`config.mk`:
```
export PLATFORM = asap7
export DESIGN_NAME = ucore_mem_arbiter
export DESIGN_NICKNAME = d
export VERILOG_FILES = /design/src/rtl/ucore_mem_arbiter.sv
export SDC_FILE = /design/constraint.sdc
export NUM_CORES = 1
export LEC_CHECK = 0
export ABC_AREA = 1
export BUFFER_PORTS_ARGS = -buffer_cell BUFx2_ASAP7_75t_R
export CORE_UTILIZATION = 42
export CORNER = WC
export CTS_BUF_LIST = BUFx16f_ASAP7_75t_R
export CTS_CLUSTER_DIAMETER = 30
export DETAILED_ROUTE_END_ITERATION = 16
export PLACE_DENSITY = 0.81
export SYNTH_ARGS = -nofsm -noshare
export SYNTH_HDL_FRONTEND = slang
export SYNTH_SLANG_ARGS = --single-unit
export TNS_END_PERCENT = 100
```
`constraint.sdc`:
```
# times in ps, capacitances in fF
create_clock -name clk -period 630 [get_ports clk]
set_clock_uncertainty 5 [all_clocks]
set_input_delay 94.5 -clock clk [delete_from_list [all_inputs] [get_ports clk]]
set_output_delay 94.5 -clock clk [all_outputs]
set_load 10 [all_outputs]
```
`src/rtl/ucore_mem_arbiter.sv`:
```
// ucore_mem_arbiter: round-robin arbiter that gives N_REQ microcoded cores
// single-outstanding access to one shared memory port, with a response timeout.
module ucore_mem_arbiter #(
  parameter int unsigned N_REQ   = 4,
  parameter int unsigned ADDR_W  = 32,
  parameter int unsigned DATA_W  = 32,
  parameter int unsigned TIMEOUT = 255
) (
  input  logic                    clk,
  input  logic                    aresetn,
  input  logic [N_REQ-1:0]        req_valid,
  input  logic [N_REQ-1:0]        req_write,
  input  logic [N_REQ*ADDR_W-1:0] req_addr,
  input  logic [N_REQ*DATA_W-1:0] req_wdata,
  output logic [N_REQ-1:0]        req_ready,
  output logic [N_REQ-1:0]        rsp_valid,
  output logic [DATA_W-1:0]       rsp_rdata,
  output logic                    rsp_error,
  output logic                    mem_valid,
  output logic                    mem_write,
  output logic [ADDR_W-1:0]       mem_addr,
  output logic [DATA_W-1:0]       mem_wdata,
  input  logic                    mem_ready,
  input  logic                    mem_rsp_valid,
  input  logic [DATA_W-1:0]       mem_rdata,
  output logic                    busy,
  output logic [2:0]              grant_id
);

  localparam int unsigned GID_W = 3;
  localparam int unsigned CNT_W = 8;
  // wide enough to hold last_grant + N_REQ before the modulo wrap
  localparam int unsigned SUM_W = 4;

  typedef enum logic [1:0] {
    IDLE  = 2'd0,
    ISSUE = 2'd1,
    WAIT  = 2'd2,
    RESP  = 2'd3
  } state_t;

  state_t              state_q, state_n;
  logic [GID_W-1:0]    last_grant_q, last_grant_n;
  logic [GID_W-1:0]    grant_q, grant_n;
  logic                wr_q, wr_n;
  logic [ADDR_W-1:0]   addr_q, addr_n;
  logic [DATA_W-1:0]   wdata_q, wdata_n;
  logic [CNT_W-1:0]    cnt_q, cnt_n;
  logic [DATA_W-1:0]   rdata_q, rdata_n;
  logic                err_q, err_n;
  logic                mem_valid_q;
  logic [N_REQ-1:0]    rsp_valid_q, rsp_valid_n;
  logic                busy_q;

  logic                win_found_c;
  logic [GID_W-1:0]    winner_c;
  logic [SUM_W-1:0]    cand_c;
  logic                win_write_c;
  logic [ADDR_W-1:0]   win_addr_c;
  logic [DATA_W-1:0]   win_wdata_c;
  logic [N_REQ-1:0]    req_ready_c;

  // Round-robin search: first pending requester upward from last_grant+1 mod N_REQ
  always_comb begin
    win_found_c = 1'b0;
    winner_c    = '0;
    cand_c      = '0;
    for (int unsigned k = 1; k <= N_REQ; k++) begin
      cand_c = SUM_W'(last_grant_q) + SUM_W'(k);
      if (cand_c >= SUM_W'(N_REQ)) begin
        cand_c = cand_c - SUM_W'(N_REQ);
      end
      for (int unsigned i = 0; i < N_REQ; i++) begin
        if (!win_found_c && (cand_c == SUM_W'(i)) && req_valid[i]) begin
          win_found_c = 1'b1;
          winner_c    = GID_W'(i);
        end
      end
    end
  end

  // Select the winning requester's command fields
  always_comb begin
    win_write_c = 1'b0;
    win_addr_c  = '0;
    win_wdata_c = '0;
    for (int unsigned i = 0; i < N_REQ; i++) begin
      if (winner_c == GID_W'(i)) begin
        win_write_c = req_write[i];
        win_addr_c  = req_addr[i*ADDR_W +: ADDR_W];
        win_wdata_c = req_wdata[i*DATA_W +: DATA_W];
      end
    end
  end

  // Next-state and datapath updates for the IDLE/ISSUE/WAIT/RESP sequence
  always_comb begin
    state_n      = state_q;
    last_grant_n = last_grant_q;
    grant_n      = grant_q;
    wr_n         = wr_q;
    addr_n       = addr_q;
    wdata_n      = wdata_q;
    cnt_n        = cnt_q;
    rdata_n      = rdata_q;
    err_n        = err_q;
    req_ready_c  = '0;
    rsp_valid_n  = '0;

    case (state_q)
      IDLE: begin
        // ready is held low while reset is asserted so nothing looks accepted
        if (aresetn && win_found_c) begin
          for (int unsigned i = 0; i < N_REQ; i++) begin
            req_ready_c[i] = (winner_c == GID_W'(i));
          end
          grant_n = winner_c;
          wr_n    = win_write_c;
          addr_n  = win_addr_c;
          wdata_n = win_wdata_c;
          state_n = ISSUE;
        end
      end
      ISSUE: begin
        if (mem_ready) begin
          cnt_n   = '0;
          state_n = WAIT;
        end
      end
      WAIT: begin
        // a real response beats a timeout landing in the same cycle
        if (mem_rsp_valid) begin
          rdata_n = mem_rdata;
          err_n   = 1'b0;
          state_n = RESP;
        end else if (cnt_q == CNT_W'(TIMEOUT)) begin
          rdata_n = '0;
          err_n   = 1'b1;
          state_n = RESP;
        end else begin
          cnt_n = cnt_q + CNT_W'(1);
        end
      end
      RESP: begin
        last_grant_n = grant_q;
        state_n      = IDLE;
      end
      default: begin
        state_n = IDLE;
      end
    endcase

    if (state_n == RESP) begin
      for (int unsigned i = 0; i < N_REQ; i++) begin
        rsp_valid_n[i] = (grant_n == GID_W'(i));
      end
    end
  end

  // State and datapath registers
  always_ff @(posedge clk or negedge aresetn) begin
    if (!aresetn) begin
      state_q      <= IDLE;
      last_grant_q <= GID_W'(N_REQ - 1);
      grant_q      <= '0;
      wr_q         <= 1'b0;
      addr_q       <= '0;
      wdata_q      <= '0;
      cnt_q        <= '0;
      rdata_q      <= '0;
      err_q        <= 1'b0;
    end else begin
      state_q      <= state_n;
      last_grant_q <= last_grant_n;
      grant_q      <= grant_n;
      wr_q         <= wr_n;
      addr_q       <= addr_n;
      wdata_q      <= wdata_n;
      cnt_q        <= cnt_n;
      rdata_q      <= rdata_n;
      err_q        <= err_n;
    end
  end

  // Registered status strobes, decoded from the next state
  always_ff @(posedge clk or negedge aresetn) begin
    if (!aresetn) begin
      mem_valid_q <= 1'b0;
      rsp_valid_q <= '0;
      busy_q      <= 1'b0;
    end else begin
      mem_valid_q <= (state_n == ISSUE);
      rsp_valid_q <= rsp_valid_n;
      busy_q      <= (state_n != IDLE);
    end
  end

  assign req_ready = req_ready_c;
  assign rsp_valid = rsp_valid_q;
  assign rsp_rdata = rdata_q;
  assign rsp_error = err_q;
  assign mem_valid = mem_valid_q;
  assign mem_write = wr_q;
  assign mem_addr  = addr_q;
  assign mem_wdata = wdata_q;
  assign busy      = busy_q;
  assign grant_id  = grant_q;

endmodule

```
### Yosys cells after proc, flatten, opt, wreduce, memory -nomap -nowiden

Index checks and enable logic that the tools add are counted.

* bits in registers: 120
* bits in latches: 0
* memory bits (writable): 0
* bits in read-only memories: 0
* input port bits: 300
* output and inout port bits: 111
* logic and storage cells: 177
* memories kept: 0

* add/sub/neg operators: 9
* $mul: 0
* divide/modulo/power cells: 0
* $lt $le $gt $ge: 4
* eq/ne operators: 27
* shifts and indexed selects: 0
* multiplexer cells: 65
* bitwise operators: 0
* reduce and logical (&&, ||, !) cells: 60

Operator list (count)
* 2-to-1 mux 32 bit: 10
* 2-to-1 mux 3 bit: 16
* == test 4 x 2 -> 1 bit, second input constant: 8
* logical AND 1 bit: 32
* 2-to-1 mux 4 bit: 7
* 2-to-1 mux 8 bit: 3
* 2-to-1 mux 1 bit: 23
* == test 4 x 1 -> 1 bit, second input constant: 4
* >= comparator 4 x 3 -> 1 bit, second input constant: 4
* zero test 4 bit: 4
* case mux 8 bit (2 select lines): 1
* subtractor 4 x 3 -> 4 bit, second input constant: 4
* zero test 1 bit: 15
* == test 3 x 2 -> 1 bit, second input constant: 4
* adder 3 x 2 -> 4 bit, second input constant: 2
* adder 8 x 1 -> 8 bit, second input constant: 1
* == test 8 bit, second input constant: 1
* 2-to-1 mux 2 bit: 4
* case mux 2 bit (4 select lines): 1
* == test 2 bit, second input constant: 3
* == test 3 x 1 -> 1 bit, second input constant: 2
* zero test 3 bit: 2
* inequality test 2 bit, second input constant: 3
* nonzero test 2 bit: 3
* 6 further kinds: 8

### Logic depth before layout (Yosys ltp)

* depth in word-level cells: 71
* gate-level depth with buffers: 17
* mapped depth without buffers: 16

### Worst setup path after synthesis

Ideal clock, no wire load.

* path type: reg2out
* start: reg last_grant_q[0]
* end: out req_ready[0]
* arrival time: 634.5 ps
* required time: 530.5 ps
* setup slack: -104.0 ps
* cell stages (with the launch flop): 14
* path buffers: 3
* path through: DFFASRHQNx1 BUFx6f NOR2x2 NAND2x2 NOR2x1 NOR3x2 AND2x2 NAND3x1 NOR3x1 NAND2x1 OAI21x1 BUFx2 BUFx3 NOR2x1

* longest elaborated chain between the ends: 69
* elaborated cells on any way between the ends: 113
* those cells by class: add/sub: 8; order compare: 4; eq/ne: 12; mux: 37; reduce/logical: 52

RTL lines
* start, declared: line 43 `logic [GID_W-1:0] last_grant_q, last_grant_n;`
* start signal, assigned: line 164 `last_grant_q <= GID_W'(N_REQ - 1);`
* start signal, assigned: line 174 `last_grant_q <= last_grant_n;`
* adder 3 x 1 -> 4 bit: line 69 `cand_c = SUM_W'(last_grant_q) + SUM_W'(k);`
* subtractor 4 x 3 -> 4 bit / >= comparator 4 x 3 -> 1 bit (equally long branches): line 71, 70
* 2-to-1 mux 4 bit: line 70 `if (cand_c >= SUM_W'(N_REQ)) begin`
* zero test 4 bit: line 74 `if (!win_found_c && (cand_c == SUM_W'(i)) && req_valid[i]) begin`
* logical AND 1 bit: line 74
* 2-to-1 mux 1 bit: line 74
* zero test 1 bit: line 74
* logical AND 1 bit (2 in series): line 74
* [... 50 more ...]
* logical AND 1 bit (2 in series): line 74
* 2-to-1 mux 1 bit: line 74
* zero test 1 bit: line 74
* logical AND 1 bit (2 in series): line 74
* 2-to-1 mux 3 bit / 2-to-1 mux 1 bit (equally long branches): line 74
* zero test 3 bit / logical AND 1 bit (equally long branches): line 115, 113
* 2-to-1 mux 4 bit (*): line 113 `if (aresetn && win_found_c) begin`
* 2-to-1 mux 4 bit (*): line 110 `case (state_q)`
* end, declared: line 15 `output logic [N_REQ-1:0] req_ready,`

Mark *: on every way between the ends. The rest lies on a longest branch, timed or not.

### Worst setup path after layout

* start: reg last_grant_q[1]
* end: out req_ready[2]

* longest elaborated chain between the ends: 69
* elaborated cells on any way between the ends: 113
* those cells by class: add/sub: 8; order compare: 4; eq/ne: 13; mux: 37; reduce/logical: 51

RTL lines (line)
* adder 3 x 1 -> 4 bit: 69
* subtractor 4 x 3 -> 4 bit / >= comparator 4 x 3 -> 1 bit (equally long branches): 71, 70
* 2-to-1 mux 4 bit: 70
* zero test 4 bit: 74
* logical AND 1 bit: 74
* 2-to-1 mux 1 bit: 74
* zero test 1 bit: 74
* logical AND 1 bit (2 in series): 74
* [... 50 more ...]
* logical AND 1 bit (2 in series): 74
* 2-to-1 mux 1 bit: 74
* zero test 1 bit: 74
* logical AND 1 bit (2 in series): 74
* 2-to-1 mux 3 bit / 2-to-1 mux 1 bit (equally long branches): 74
* == test 3 x 2 -> 1 bit / logical AND 1 bit (equally long branches): 115, 113
* 2-to-1 mux 4 bit (*): 113
* 2-to-1 mux 4 bit (*): 110

Marked as above.

==> flow_summary.toml <==
[synthesis]
syn_avg_cell_area_um2 = 0.122
synth_top_cell_by_area = "DFFASRHQNx1"
ys.flop_type = "DFFASRHQNx1"
ys_warn_count = 1
mappedNetlistArea_um2 = 137
synth_top_area_share_pct = 33.3
synth.top_cells.by_area = "DFFASRHQNx1, NOR3x1, INVx1, AOI21x1, AND2x2"
yosysSeqAreaShare_pct = 33.3
post-synth-top-count-cell = "INVx1"
synth_commonest_cells = "INVx1, DFFASRHQNx1, AND2x2, NOR3x1, NAND2x1"
ys_types = 28
synthArstFlopShare_pct = 100
ys_ff_latch = 120
syn_inst = 1123

[drt]
dr_total_vias = 12144
drc_errors = 0
finalWirelength_um = 4230
antenna_left = 0
detail_route.first_pass.iterations = 3
vias_per_cell = 6.49
drtIter0Drc = 167
avgRoutedWirePerCell_um = 2.26

[final_layout]
nets = 2028
synthToLayoutAreaGrowth_pct = 43.8
diodes = 0
drive_gt1_share_pct = 44.8

[power_and_ir_drop]
ir_drop_uv = 5640
p_total_w = 0.00238
p_per_area_nw_per_um2 = 12100
p_leak_nw = 2100

[cts]
htree_num_levels = 4
clk_pin_slew_ps = 17
clock_sinks = 120
cts_buffers = 17
cts.path.max_buffers = 2
cts_hold_buf = 0
cts_tree = "done"
root_buffer = "BUFx16f"
clock_latency_ps = 84

[critical_path]
crit_arrival_ps = 619
cp.required_ps = 531
crit_type = "flip-flop to primary output"
critPathLaunchType = "flip-flop"
end_kind = "primary output"
crit_path_max_fanout = 8
ff2ff_path_depth = 18

[outcome]
violations = "setup timing"
status = "finished with violations"

[hold_path]
min_path_type = "input pin to asynchronous set/reset pin"

[grt]
grt_pass1_vias = 11715
grt_first_pass_wirelength_um = 6290
grtUsageTotal_pct = 12.5
grt_max_degree = 69
grt_overflow = 0

[die]
io_pins = 411
fp.dieW_um = 20.0
start_util_pct = 42.6
rows = 66
dieArea_um2 = 402
chipHeight_um = 20.0
core-area_um2 = 320

[timing]
slew_viol_final = 0
fmax_mhz = 1390
hold_ws_ps = 16.6
rsz0062_at_grt = "true"
layout_min_cycle_time_ps = 718
fin_crit_sh_pct = 114
worst_slack_ps = -88.3
worst_slew_pin_slew_ps = 210
setup_viol_count_final = 75
max_slew_margin_pct = 34.3
hold_viol_final = 0

[job]
drv_cap = 0

[placed_design]
portBuffers = 410
hpwl_um = 3280
gp_congestion = 0.607
## cell type report
class / count / area, um^2
multi-input cells: 662 / 77.9
clock buffers: 17 / 5.45
fillers: 1625 / 124
flip-flops and latches: 120 / 45.5
repair buffers: 537 / 45.2
clock inverters: 14 / 1.46
well taps: 132 / 3.85
tie cells: 120 / 5.25
inverters: 270 / 12.0
## per-stage QoR
stage / instance area (um^2) / util [%] / setup slack (ps) / instances / TNS [ps]
floorplan: 143 / - / -28.7 / 1242 / -472
global placement: 179 / 55.9 / -18.6 / 1798 / -293
detailed placement: 179 / 55.9 / -25.6 / 1798 / -969
CTS: 192 / 60.0 / -83.3 / 1854 / -3557
global route: 197 / 61.3 / -116 / 1872 / -6599
finish: 197 / 61.3 / -88.3 / 1872 / -4536
## where the power goes
part	switching (W)	leakage, nW	internal (W)
Combinational	0.00110	1670	0.000703
Clock	0.0000933	140	0.000153
Sequential	0.0000395	291	0.000295
Total	0.00123	2100	0.00115
## path summary, 6_finish.rpt
path                            startpoint  slack, ps               to
min reg2reg                      rsp_error         84        rsp_error
max in group asynchronous          aresetn        370  last_grant_q[0]
max                        last_grant_q[1]        -88     req_ready[2]
min                                aresetn         17      mem_addr[1]
min in group clk              mem_rdata[0]         39     rsp_rdata[0]
max reg2reg                last_grant_q[1]        -77      mem_addr[5]
## metal layers
metal | routed length, um | up-vias | global-route usage [%]
M1 | - | 4539 | -
M2 | 1400 | 6309 | 27.3
M3 | 1900 | 987 | 23.4
M4 | 523 | 309 | 3.89
M5 | 401 | 0 | 7.19
M6 | 0 | 0 | 0
M7 | 0 | - | 0
## timing repair
item                                    4_1_cts  5_1_grt
endpoints found under the setup margin       74       76
setup buffers                                20       19
pin swaps                                    29       20
gates cloned                                  6        2
resized for setup                            77       57
## cells by family after synthesis
logic type / after synthesis / synth area share [%]
flip-flops: 120 / 33.3
AO/OA/AOI/OAI: 202 / 16.7
buffers and inverters: 340 / 12.8
AND/OR/NAND/NOR: 459 / 37.0
XOR/XNOR: 1 / 0.117
other: 1 / 0.0320
## worst max-delay path, cell delays in order (launching register included)
cell and delay, ps:
DFFASRHQNx1 91, BUFx6f 46, NAND2x2 26, NOR2x1 25, NOR2x1 29, NAND3x1 21, OAI21x1 40, NOR3x2 46
AOI21x1 29, OAI21x1 31, AOI21x1 40, BUFx6f 36, NAND2x2 15, NOR2x2 20, BUFx6f 34
## sequential cells by signal, summed over array words and instances (netlist names)
name          cells
mem_valid         1
grant_id          3
mem_wdata        32
busy              1
rsp_valid         4
cnt_q             8
mem_write         1
state_q           2
rsp_error         1
mem_addr         32
rsp_rdata        32
last_grant_q      3
## cells in the final DEF, fill, tap and decap left out, types with 5 or more instances in the layout
| cell | instances |
|---|---|
| AND2x2 | 89 |
| AND2x4 | 8 |
| AND3x1 | 46 |
| AO21x1 | 9 |
| AO22x1 | 32 |
| AOI21x1 | 80 |
| BUFx12f | 12 |
| BUFx16f | 17 |
| BUFx2 | 448 |
| BUFx3 | 28 |
| BUFx6f | 41 |
| DFFASRHQNx1 | 120 |
| INVx1 | 264 |
| INVx2 | 7 |
| NAND2x1 | 80 |
| NAND2x2 | 9 |
| NAND3x1 | 41 |
| NAND3x2 | 5 |
| NOR2x1 | 74 |
| NOR2x2 | 11 |
| NOR3x1 | 74 |
| NOR3x2 | 18 |
| OA21x2 | 64 |
| OAI21x1 | 13 |
| TIEHIx1 | 120 |
(Power assumes the default switching activity.)
